`src/rtl/plot_sequencer.sv`:
```
// Per-frame render controller: clears the back buffer, draws the polyline segment by segment,
// then swaps buffers on vsync. Also muxes the single frame_buffer write port to the active drawer.
module plot_sequencer #(
  parameter int POINT_COUNT = 640,
  parameter int IDX_W       = 10
) (
  input  logic             clk,
  input  logic             rst_n,
  input  logic             enable,
  input  logic             vsync,
  output logic             point_req,
  output logic [IDX_W-1:0] point_idx,
  input  logic             point_ack,
  input  logic [9:0]       point_x,
  input  logic [8:0]       point_y,
  output logic             fill_start,
  input  logic             fill_ready,
  output logic             line_start,
  input  logic             line_ready,
  output logic [9:0]       x1,
  output logic [8:0]       y1,
  output logic [9:0]       x2,
  output logic [8:0]       y2,
  input  logic             fill_we,
  input  logic [18:0]      fill_addr,
  input  logic             fill_data,
  input  logic             line_we,
  input  logic [18:0]      line_addr,
  input  logic             line_data,
  output logic             fb_we,
  output logic [18:0]      fb_addr,
  output logic             fb_data,
  output logic             swap,
  output logic             busy,
  output logic             overrun
);

  typedef enum logic [3:0] {
    IDLE      = 4'd0,
    FILL_GO   = 4'd1,
    FILL_WAIT = 4'd2,
    FETCH0    = 4'd3,
    FETCH     = 4'd4,
    LINE_GO   = 4'd5,
    LINE_WAIT = 4'd6,
    WAIT_VS   = 4'd7,
    SWAP      = 4'd8
  } state_t;

  localparam logic [IDX_W-1:0] LAST_IDX   = IDX_W'(POINT_COUNT - 1);
  localparam logic             SKIP_LINES = (POINT_COUNT < 32'sd2);

  state_t           state_r, next_state_s;
  logic [IDX_W-1:0] idx_r, idx_nxt_s;
  logic [9:0]       prev_x_r, prev_x_nxt_s, x1_r, x1_nxt_s, x2_r, x2_nxt_s;
  logic [8:0]       prev_y_r, prev_y_nxt_s, y1_r, y1_nxt_s, y2_r, y2_nxt_s;
  logic             req_r, guard_r, fill_start_r, line_start_r, swap_r, busy_r, overrun_r;
  logic             ack_take_s;

  // An ack only counts while a request is actually outstanding.
  assign ack_take_s = req_r & point_ack;

  // Next-state and datapath update; guard_r masks ready in the cycle right after a start pulse.
  always_comb begin
    next_state_s = state_r;
    idx_nxt_s    = idx_r;
    prev_x_nxt_s = prev_x_r;
    prev_y_nxt_s = prev_y_r;
    x1_nxt_s     = x1_r;
    y1_nxt_s     = y1_r;
    x2_nxt_s     = x2_r;
    y2_nxt_s     = y2_r;
    case (state_r)
      IDLE: begin
        if (enable && fill_ready && line_ready) begin
          next_state_s = FILL_GO;
          idx_nxt_s    = {IDX_W{1'b0}};
        end else begin
          next_state_s = IDLE;
        end
      end
      FILL_GO: next_state_s = FILL_WAIT;
      FILL_WAIT: begin
        if (!guard_r && fill_ready) begin
          next_state_s = SKIP_LINES ? WAIT_VS : FETCH0;
        end else begin
          next_state_s = FILL_WAIT;
        end
      end
      FETCH0: begin
        if (ack_take_s) begin
          prev_x_nxt_s = point_x;
          prev_y_nxt_s = point_y;
          idx_nxt_s    = IDX_W'(1);
          next_state_s = FETCH;
        end else begin
          next_state_s = FETCH0;
        end
      end
      FETCH: begin
        if (ack_take_s) begin
          x1_nxt_s     = prev_x_r;
          y1_nxt_s     = prev_y_r;
          x2_nxt_s     = point_x;
          y2_nxt_s     = point_y;
          next_state_s = LINE_GO;
        end else begin
          next_state_s = FETCH;
        end
      end
      LINE_GO: next_state_s = LINE_WAIT;
      LINE_WAIT: begin
        if (!guard_r && line_ready) begin
          prev_x_nxt_s = x2_r;
          prev_y_nxt_s = y2_r;
          if (idx_r == LAST_IDX) begin
            next_state_s = WAIT_VS;
          end else begin
            idx_nxt_s    = idx_r + IDX_W'(1);
            next_state_s = FETCH;
          end
        end else begin
          next_state_s = LINE_WAIT;
        end
      end
      WAIT_VS: begin
        if (vsync) begin
          next_state_s = SWAP;
        end else begin
          next_state_s = WAIT_VS;
        end
      end
      SWAP:    next_state_s = IDLE;
      default: next_state_s = IDLE;
    endcase
  end

  // State, datapath and registered control outputs.
  always_ff @(posedge clk or negedge rst_n) begin
    if (!rst_n) begin
      state_r      <= IDLE;
      idx_r        <= {IDX_W{1'b0}};
      prev_x_r     <= 10'd0;
      prev_y_r     <= 9'd0;
      x1_r         <= 10'd0;
      y1_r         <= 9'd0;
      x2_r         <= 10'd0;
      y2_r         <= 9'd0;
      req_r        <= 1'b0;
      guard_r      <= 1'b0;
      fill_start_r <= 1'b0;
      line_start_r <= 1'b0;
      swap_r       <= 1'b0;
      busy_r       <= 1'b0;
      overrun_r    <= 1'b0;
    end else begin
      state_r      <= next_state_s;
      idx_r        <= idx_nxt_s;
      prev_x_r     <= prev_x_nxt_s;
      prev_y_r     <= prev_y_nxt_s;
      x1_r         <= x1_nxt_s;
      y1_r         <= y1_nxt_s;
      x2_r         <= x2_nxt_s;
      y2_r         <= y2_nxt_s;
      req_r        <= ((next_state_s == FETCH0) || (next_state_s == FETCH)) && !ack_take_s;
      guard_r      <= (state_r == FILL_GO) || (state_r == LINE_GO);
      fill_start_r <= (next_state_s == FILL_GO);
      line_start_r <= (next_state_s == LINE_GO);
      swap_r       <= (next_state_s == SWAP);
      busy_r       <= (next_state_s != IDLE);
      overrun_r    <= overrun_r | (vsync && (state_r != IDLE) && (state_r != WAIT_VS));
    end
  end

  // Write-port grant follows the registered state, so it includes the ready-sampling cycle.
  always_comb begin
    fb_we   = 1'b0;
    fb_addr = 19'd0;
    fb_data = 1'b0;
    case (state_r)
      FILL_GO, FILL_WAIT: begin
        fb_we   = fill_we;
        fb_addr = fill_addr;
        fb_data = fill_data;
      end
      LINE_GO, LINE_WAIT: begin
        fb_we   = line_we;
        fb_addr = line_addr;
        fb_data = line_data;
      end
      default: begin
        fb_we   = 1'b0;
        fb_addr = 19'd0;
        fb_data = 1'b0;
      end
    endcase
  end

  assign point_req  = req_r;
  assign point_idx  = idx_r;
  assign fill_start = fill_start_r;
  assign line_start = line_start_r;
  assign x1         = x1_r;
  assign y1         = y1_r;
  assign x2         = x2_r;
  assign y2         = y2_r;
  assign swap       = swap_r;
  assign busy       = busy_r;
  assign overrun    = overrun_r;

endmodule

```
`config.mk`:
```
export PLATFORM = asap7
export DESIGN_NAME = plot_sequencer
export DESIGN_NICKNAME = d
export VERILOG_FILES = /design/src/rtl/plot_sequencer.sv
export SDC_FILE = /design/constraint.sdc
export NUM_CORES = 1
export LEC_CHECK = 0
export BUFFER_PORTS_ARGS = -buffer_cell BUFx2_ASAP7_75t_R
export CORE_UTILIZATION = 27
export CORNER = WC
export CTS_CLUSTER_DIAMETER = 15
export CTS_CLUSTER_SIZE = 16
export DETAILED_ROUTE_END_ITERATION = 7
export PLACE_DENSITY_LB_ADDON = 0.25
export SLEW_MARGIN = 20
export SYNTH_ARGS = -nofsm -noshare
export SYNTH_HDL_FRONTEND = slang
export SYNTH_SLANG_ARGS = --single-unit
```
`constraint.sdc`:
```
# times in ps, capacitances in fF
create_clock -name clk -period 490 [get_ports clk]
set_clock_uncertainty 10 [all_clocks]
set_input_delay 24.5 -clock clk [delete_from_list [all_inputs] [get_ports clk]]
set_output_delay 24.5 -clock clk [all_outputs]
set_load 2 [all_outputs]
```
==> results.cfg, run 1 <==
[yosys]
synthesis.instances = 446
avgSynthCellArea_um2 = 0.139
synth-seq-cells = 77
synth-seq-area-share = 0.471
synth_cell_types = 38
yosys_warnings = 1
syn_area_um2 = 62.0

[timing]
max_slew_margin = 0.624
setup_ws_ps = 9.66
slew_violations = 0
final_hold_viol_count = 0
final.setup.tns_ps = 0
final-setup-viol-count = 0
post-route-period-util = 0.980
grt_setup_unrepaired = true
clock.fmax_mhz = 2080
period_needed_ps = 480
worst_pin_slew_ps = 120

[finish]
stdcell_area_um2 = 83.7
multi_input_area_um2 = 26.4
syn_to_final_growth_pct = 34.9
antenna_cells = 0
nFillCells = 1158
final_util = 0.373
drive_gt1_frac = 0.489
fin_nets = 777
register_area_um2 = 29.2

[drt]
wirelength_mm = 1.53
ant_nets = 0
dr.first_iter.drc_count = 93
num_vias = 4919
drc_errors = 0
wl_per_cell_um = 1.85
drtPass1Iterations = 3
viasPerCell = 5.97

[power_and_ir_drop]
vdd_ir_drop_max_mv = 2.39
total_power_uw = 785
leakagePower_nw = 876
power.density_nw_per_um2 = 9370

[global_route]
grt_pass1_vias = 4840
grt_pass1_wl_mm = 2.41
grt-ovfl-total = 0
grt_max_degree = 42
grt_usage = 0.0626

[hold_path]
hold_path_class = input port to flop

[floorplanning]
die_h_um = 17.2
initial_utilization = 0.276
rows = 55
core_um2 = 225
die-area_um2 = 294
die_x_um = 17.2
io_pins = 143

[cts]
cts_buffers = 9
cts_max_path_buffers = 2
clkTransAtPathRegs_ps = 38
cts.sinks = 77
insertion_delay_ps = 96
cts_max_level = 3
cts_tree = done
root_buffer = BUFx4

[worst_setup_path]
worst_setup_path_end_kind = flop
crit_arrival_ps = 538
cp_max_fo = 30
worstPathRequired_ps = 548
cp-start-kind = flop
path_class = flop to flop

[flow_run]
drv_cap = 0

[placement]
routabilityCongestion = 0.558
place_ws_ps = 9.90
dpl_cell_area_um2 = 76.4
dpl.hpwl_mm = 1.08
port_buffers = 142

[status]
status = finished, final reports clean
==> metrics by stage <==
stage / hold slack [ps] / std cells
2_1_floorplan: -13.7 / 522
3_3_place_gp: 51.4 / 746
3_5_place_dp: 51.8 / 746
4_1_cts: 0.933 / 816
5_1_grt: 0.0438 / 824
6_report: 6.24 / 824
==> cell type report <==
cell class | count | share of cell area
flip-flops and latches | 77 | 0.349
multi-input cells | 260 | 0.315
repair buffers | 224 | 0.206
tie cells | 77 | 0.0402
well taps | 110 | 0.0383
inverters | 60 | 0.0320
clock buffers | 10 | 0.0134
clock inverters | 6 | 0.00662
==> cell families (layout without fill, tap and decap cells) <==
kind of cell           after synthesis  after routing  synth area share
AO/OA/AOI/OAI                      123            123             0.210
XOR/XNOR                             2              2           0.00541
buffers and inverters              111            300             0.116
AND/OR/NAND/NOR                    132            135             0.197
flip-flops                          77             77             0.471
other                                1             77          0.000705
==> final timing paths <==
| check | start | end | slack, ps | cells past startpoint |
|---|---|---|---|---|
| min in group asynchronous | rst_n | prev_y_r[8]$_DFFE_PN0P_ | 13 | 5 |
| max in group asynchronous | rst_n | y2[2]$_DFFE_PN0P_ | 408 | 5 |
| min reg2reg | point_idx[4]$_DFFE_PN0P_ | point_idx[4]$_DFFE_PN0P_ | 80 | 1 |
| max reg2reg | state_r[0]$_DFF_PN0_ | prev_x_r[8]$_DFFE_PN0P_ | 10 | 6 |
| min | line_ready | fill_start$_DFF_PN0_ | 6 | 5 |
| max | state_r[0]$_DFF_PN0_ | prev_x_r[8]$_DFFE_PN0P_ | 10 | 6 |
==> flip-flops by register name, indices dropped and copies added (netlist names), 4 cells and up <==
name and flops:
x1 10, y1 9, prev_x_r 10, prev_y_r 9, x2 10, point_idx 10
state_r 4, y2 9
==> Yosys cell counts, drive strengths merged <==
cell type,n,area [um2]
XOR2,1,0.160
AO211,1,0.233
OA21,41,4.18
TIEHI,1,0.0437
INV,60,2.65
NOR3,2,0.321
AOI21,3,0.350
OAI21,7,0.816
AO221,1,0.146
AND3,8,0.729
OR3,12,1.05
AOI211,2,0.350
OR2,8,0.700
AND2,42,3.67
BUF,51,4.52
NOR2,3,0.321
DFFASRHQN,77,29.2
AO31,1,0.233
NAND2,44,3.85
AOI22,2,0.292
AO222,1,0.175
AO21,41,3.59
OR5,4,0.467
AO32,22,2.57
OA211,1,0.117
AND5,2,0.408
AND4,3,0.321
OR4,4,0.408
XNOR2,1,0.175
==> placed cells by master (no fill, tap or decap), drive strengths merged <==
master     Yosys  layout
AND3           8      11
DFFASRHQN     77      77
NAND2         44      44
AND4           3       3
AOI21          3       3
OR4            4       4
OAI21          7       7
OA21          41      41
OA211          1       1
TIEHI          1      77
AOI22          2       2
AND5           2       2
XNOR2          1       1
AO21          41      41
OR3           12      12
INV           60      66
OR5            4       4
NOR2           3       3
NOR3           2       2
AO222          1       1
AND2          42      42
AO31           1       1
AO32          22      22
OR2            8       8
AO211          1       1
XOR2           1       1
BUF           51     234
AO221          1       1
AOI211         2       2
==> where the power goes <==
group,switching (mW),internal [mW],total [mW]
Clock,0.0564,0.0381,0.0946
Combinational,0.213,0.224,0.438
Sequential,0.0304,0.222,0.252
Total,0.300,0.484,0.785
==> per-layer routing <==
layer / GRT usage / part of all wire / routed length, um
M7: 0 / 0 / 0
M6: 0 / 0 / 0
M5: 0.0225 / 0.033 / 51
M4: 0.0260 / 0.090 / 138
M3: 0.120 / 0.47 / 719
M2: 0.140 / 0.40 / 617
==> worst max-delay path: stages (launching register included) <==
cell and delay [ps]:
DFFASRHQNx1 126, BUFx2 47, AND4x2 57, BUFx10 48, AO221x2 56, BUFx6f 50
OA21x2 47
==> repair_timing <==
| item | 4_1_cts | 5_1_grt |
|---|---|---|
| gates cloned | 1 | 2 |
| pin swaps | 1 | 24 |
| endpoints found under the setup margin | 21 | 40 |
| hold buffers | 50 | 2 |
| setup buffers | 3 | 5 |
| hold endpoints to repair | 69 | 3 |
Power figures use the tool's default switching activity.
==> run 2: changes to the inputs <==
- CTS_BUF_LIST: unset -> BUFx4_ASAP7_75t_R BUFx8_ASAP7_75t_R
==> results.cfg, run 2 (synthesis results as in run 1) <==
[worst_setup_path]
worst_setup_path_end_kind = flop
cp-start-kind = flop
slowest_delay_ps = 126
rrSetupSlack_ps = 10
r2r-start = state_r[0]$_DFF_PN0_
crit_path_cell_trace = BUFx2 > AND4x2 > BUFx10 > AND5x2 > OR2x2 > OA211x2
worstPathRequired_ps = 552
reg2regPathDepth = 6
path_delay_family = simple AND/OR/NAND/NOR gates
cp_max_fo = 30
cp_slowest_cell = DFFASRHQNx1
path_class = flop to flop
crit_arrival_ps = 542
timing.rr.end = point_idx[5]$_DFFE_PN0P_
crit_buf_inv = 2

[cts]
cts_max_level = 3
cts_buffers = 9
root_buffer = BUFx4
insertion_delay_ps = 96
cts_max_path_buffers = 2
cts.sinks = 77
cts_tree = done
clkTransAtPathRegs_ps = 38

[timing]
grt_setup_unrepaired = true
slew_violations = 0
final-setup-viol-count = 0
worst_pin_slew_ps = 120
max_slew_margin = 0.624
period_needed_ps = 480
final_hold_viol_count = 0
setup_ws_ps = 10.2
final.setup.tns_ps = 0
post-route-period-util = 0.979
clock.fmax_mhz = 2080

[floorplanning]
die-area_um2 = 294
initial_utilization = 0.276
rows = 55
die_h_um = 17.2
io_pins = 143
die_x_um = 17.2
core_um2 = 225

[power_and_ir_drop]
p_clk_frac = 0.113
leakagePower_nw = 872
pwr-share-seq = 0.324
power.density_nw_per_um2 = 9310
p_comb_frac = 0.562
p_sw_frac = 0.385
total_power_uw = 778
power_switching_uw = 300
intPower_uw = 478
vdd_ir_drop_max_mv = 2.39

[global_route]
grt-ovfl-total = 0
grt_max_degree = 42
grt_pass1_wl_mm = 2.41
grt_pass1_vias = 4840
grt_usage = 0.0626

[placement]
dpl_cell_area_um2 = 76.4
dpl.hpwl_mm = 1.08
routabilityCongestion = 0.558
port_buffers = 142
place_ws_ps = 9.90

[finish]
nFillCells = 1158
final_cell_mix = 189 x BUFx2, 77 x DFFASRHQNx1, 77 x TIEHIx1, 57 x INVx1, 44 x NAND2x1
register_area_um2 = 29.2
drive_gt1_frac = 0.489
antenna_cells = 0
syn_to_final_growth_pct = 34.7
stdcell_area_um2 = 83.6
multi_input_area_um2 = 26.4
final_common_cell = BUFx2
final_util = 0.372
fin_nets = 777

[hold_path]
hold_start = line_ready
hold_path_class = input port to flop
hold_depth = 5
whs_endpoint = fill_start$_DFF_PN0_

[drt]
drc_errors = 0
ant_nets = 0
drtPass1Iterations = 3
wirelength_mm = 1.53
route.m4.wl_um = 138
dr.first_iter.drc_count = 94
wl_m3_um = 717
drt-m2-wl_um = 617
wl_per_cell_um = 1.85
viasPerCell = 5.98
num_vias = 4925

[status]
status = finished, final reports clean

[flow_run]
drv_cap = 0
run 2: cell types whose count changed in the layout (fill, tap and decap cells not counted), sizes merged:
cell	previous run	this run
INV	66	67
BUF	234	233
run 2: layout make-up:
cell class | count | area share
clock buffer | 9 | 0.0110
clock inverter | 7 | 0.00733
inverter | 60 | 0.0321
multi-input combinational | 260 | 0.316
sequential | 77 | 0.349
tap | 110 | 0.0384
tie | 77 | 0.0403
timing repair buffer | 224 | 0.206
run 2: how the worst max path moves through the flow:
| stage | startpoint | to | slack [ps] | cells after the start |
|---|---|---|---|---|
| after floorplan | point_idx[0]$_DFFE_PN0P_ | point_idx[5]$_DFFE_PN0P_ | 27 | 6 |
| after global placement | state_r[2]$_DFF_PN0_ | point_idx[5]$_DFFE_PN0P_ | 16 | 6 |
| after detailed placement | state_r[0]$_DFF_PN0_ | point_idx[2]$_DFFE_PN0P_ | 10 | 6 |
| after CTS | state_r[1]$_DFF_PN0_ | fb_addr[11] | 0.6 | 5 |
| after global routing | state_r[1]$_DFF_PN0_ | fb_addr[16] | -8 | 5 |
| final | state_r[0]$_DFF_PN0_ | point_idx[5]$_DFFE_PN0P_ | 10 | 6 |
run 2: routing by layer:
layer | share of wire | GRT usage
M2 | 0.40 | 0.140
M6 | 0 | 0
M5 | 0.033 | 0.0225
M3 | 0.47 | 0.120
M7 | 0 | 0
M4 | 0.090 | 0.0260
run 2: through the flow:
| step | cells | hold slack [ps] |
|---|---|---|
| floorplan | 522 | -13.7 |
| global placement | 746 | 51.4 |
| detailed placement | 746 | 51.8 |
| CTS | 816 | 0.934 |
| global route | 824 | 0.0272 |
| finish | 824 | 6.26 |
run 2: power by group through the flow:
stage                     logic, mW  clock network [mW]  registers (mW)
after global placement        0.396                   0           0.257
after detailed placement      0.399                   0           0.257
after CTS                     0.415              0.0908           0.253
after floorplan               0.326                   0           0.254
final                         0.437              0.0883           0.252
after global routing          0.461              0.0954           0.256
run 2: what timing repair did:
action	in CTS	in global routing
hold endpoints to repair	69	3
pin swaps	1	24
cloned	1	2
setup buffers	3	5
endpoints found under the setup margin	21	40
hold buffers	50	2
run 2: tightest hold or removal path, stage by stage:
cell and delay [ps]:
BUFx2 29, AND4x1 27, NAND2x1 16, BUFx2 27, INVx1 13
==> run 3: changes to the inputs <==
- ABC_AREA: unset -> 1
- CELL_PAD_IN_SITES_DETAIL_PLACEMENT: unset -> 0
- CELL_PAD_IN_SITES_GLOBAL_PLACEMENT: unset -> 2
==> results.cfg, run 3 <==
[status]
status = finished, final reports clean

[worst_setup_path]
crit_path_cell_trace = BUFx3 > BUFx3 > NOR2x2 > NAND2x2 > BUFx2 > AO21x2 > BUFx6f > NAND2x1 > OA21x2
cp_slowest_cell = DFFASRHQNx1
worstPathRequired_ps = 546
worst_setup_path_end_kind = flop
cp_max_fo = 20
cp-start-kind = flop
slowest_delay_ps = 113
path_class = flop to flop
cpMostUsedCell = BUFx3
crit_arrival_ps = 533

[power_and_ir_drop]
vdd_ir_drop_max_mv = 2.30
power.density_nw_per_um2 = 9590
leakagePower_nw = 878

[finish]
drive_gt1_frac = 0.387
fin_nets = 804
final_cell_mix = 204 x BUFx2, 77 x DFFASRHQNx1, 77 x TIEHIx1, 68 x AO21x1, 65 x INVx1
antenna_cells = 0
final_common_cell = BUFx2
syn_to_final_growth_pct = 34.4
nFillCells = 1204

[yosys]
async_reset_ff_frac = 1.00
yosysMostFrequentCell = DFFASRHQNx1
syn_area_um2 = 63.0
synth_common_cells = 77 x DFFASRHQNx1, 69 x AO21x1, 66 x INVx1, 61 x NOR2x1, 41 x BUFx2
yosys_warnings = 1
synth_area_leaders = DFFASRHQNx1 46%, AO21x1 9.6%, NOR2x1 8.5%, NAND2x1 5.6%, BUFx2 4.7%
synth_ff_type = DFFASRHQNx1
yosysTopAreaCell = DFFASRHQNx1
synthesis.instances = 472
synth_cell_types = 27
avgSynthCellArea_um2 = 0.134
synth-seq-area-share = 0.463
synth_top_area_frac = 0.463
synth-seq-cells = 77

[global_route]
grt_max_degree = 42
grt-ovfl-total = 0
grt_pass1_wl_mm = 2.44
grt_usage = 0.0631
grt_pass1_vias = 4967

[cts]
clkTransAtPathRegs_ps = 40
cts.sinks = 77
cts_buffers = 9
insertion_delay_ps = 95
cts_max_level = 3
cts_max_path_buffers = 2
cts_tree = done
root_buffer = BUFx4

[timing]
period_needed_ps = 477
final.setup.tns_ps = 0
clock.fmax_mhz = 2100
worst_pin_slew_ps = 121
final-setup-viol-count = 0
slew_violations = 0
post-route-period-util = 0.974
max_slew_margin = 0.623
final_hold_viol_count = 0
setup_ws_ps = 12.7

[drt]
viasPerCell = 5.91
drc_errors = 0
num_vias = 5045
route.m4.wl_um = 100
drt-m2-wl_um = 603
wl_per_cell_um = 1.83
drtPass1Iterations = 3
ant_nets = 0
dr.first_iter.drc_count = 110
wirelength_mm = 1.56
wl_m3_um = 781

[floorplanning]
core_um2 = 230
rows = 56
die_x_um = 17.3
io_pins = 143
die_h_um = 17.3
die-area_um2 = 299
initial_utilization = 0.274

[placement]
dpl.hpwl_mm = 1.10
routabilityCongestion = 0.531
port_buffers = 142
place_ws_ps = -3.77

[flow_run]
drv_cap = 0

[hold_path]
hold_path_class = input port to flop
==> run 3: report_power, final <==
group	internal, mW	switching, mW	leakage (nW)
clock network	0.0320	0.0575	24.8
registers	0.219	0.0368	168
logic	0.218	0.248	685
total	0.469	0.343	878
==> run 3: cell type report <==
type	instances	area (um2)	area share
Multi-Input combinational cell	277	27.1	0.320
Inverter	71	3.22	0.0380
Timing Repair Buffer	223	17.0	0.201
Clock inverter	7	0.612	0.00723
Tie cell	77	3.37	0.0397
Clock buffer	9	0.919	0.0108
Tap cell	112	3.27	0.0385
Sequential cell	77	29.2	0.344
==> run 3: kinds of logic after synthesis <==
family | Yosys count | share of synthesized area
buffers and inverters | 117 | 0.110
AO/OA/AOI/OAI | 121 | 0.188
flip-flops | 77 | 0.463
other | 1 | 0.000694
XOR/XNOR | 1 | 0.00254
AND/OR/NAND/NOR | 155 | 0.236
==> run 3: path summary, 6_finish.rpt <==
kind	slack, ps	endpoint	startpoint	depth (start not counted)
max in group asynchronous	410	y2[1]$_DFFE_PN0P_	rst_n	5
worst min register to register	73	overrun$_DFF_PN0_	overrun$_DFF_PN0_	1
worst min-delay path	4	state_r[3]$_DFF_PN0_	vsync	4
worst max-delay path	13	prev_y_r[2]$_DFFE_PN0P_	state_r[1]$_DFF_PN0_	9
min in group asynchronous	5	x1[1]$_DFFE_PN0P_	rst_n	5
worst max register to register	13	prev_y_r[2]$_DFFE_PN0P_	state_r[1]$_DFF_PN0_	9
==> run 3: routing by layer <==
layer	track usage	share of wire
M4	0.0207	0.064
M3	0.131	0.50
M6	0	0
M7	0	0
M5	0.0237	0.047
M2	0.133	0.39
==> run 3: worst max-delay path: cells and delay by family, from the launching register on <==
kind	cells	cell delay [ps]
flip-flops	1	113
AND/OR/NAND/NOR	3	73
buffers and inverters	4	162
AO/OA/AOI/OAI	2	81
==> run 3: what timing repair did <==
action                                 in CTS  in global routing
hold buffers                               47                  4
endpoints found under the hold margin      79                  4
setup buffers                               5                  7
setup endpoints to repair                  22                 40
pin swaps                                   1                  5
cloned                                      0                  1
==> run 3: per-stage QoR <==
step / utilization / cell area (um2) / std cells / power, mW / hold slack, ps
floorplan: - / 66.4 / 548 / 0.611 / -13.7
CTS: 0.362 / 83.4 / 841 / 0.799 / 0.422
finish: 0.368 / 84.7 / 853 / 0.812 / 4.43
global route: 0.368 / 84.7 / 853 / 0.849 / 0.0683
detailed placement: 0.338 / 77.8 / 773 / 0.697 / 55.2
global placement: 0.338 / 77.8 / 773 / 0.696 / 53.4
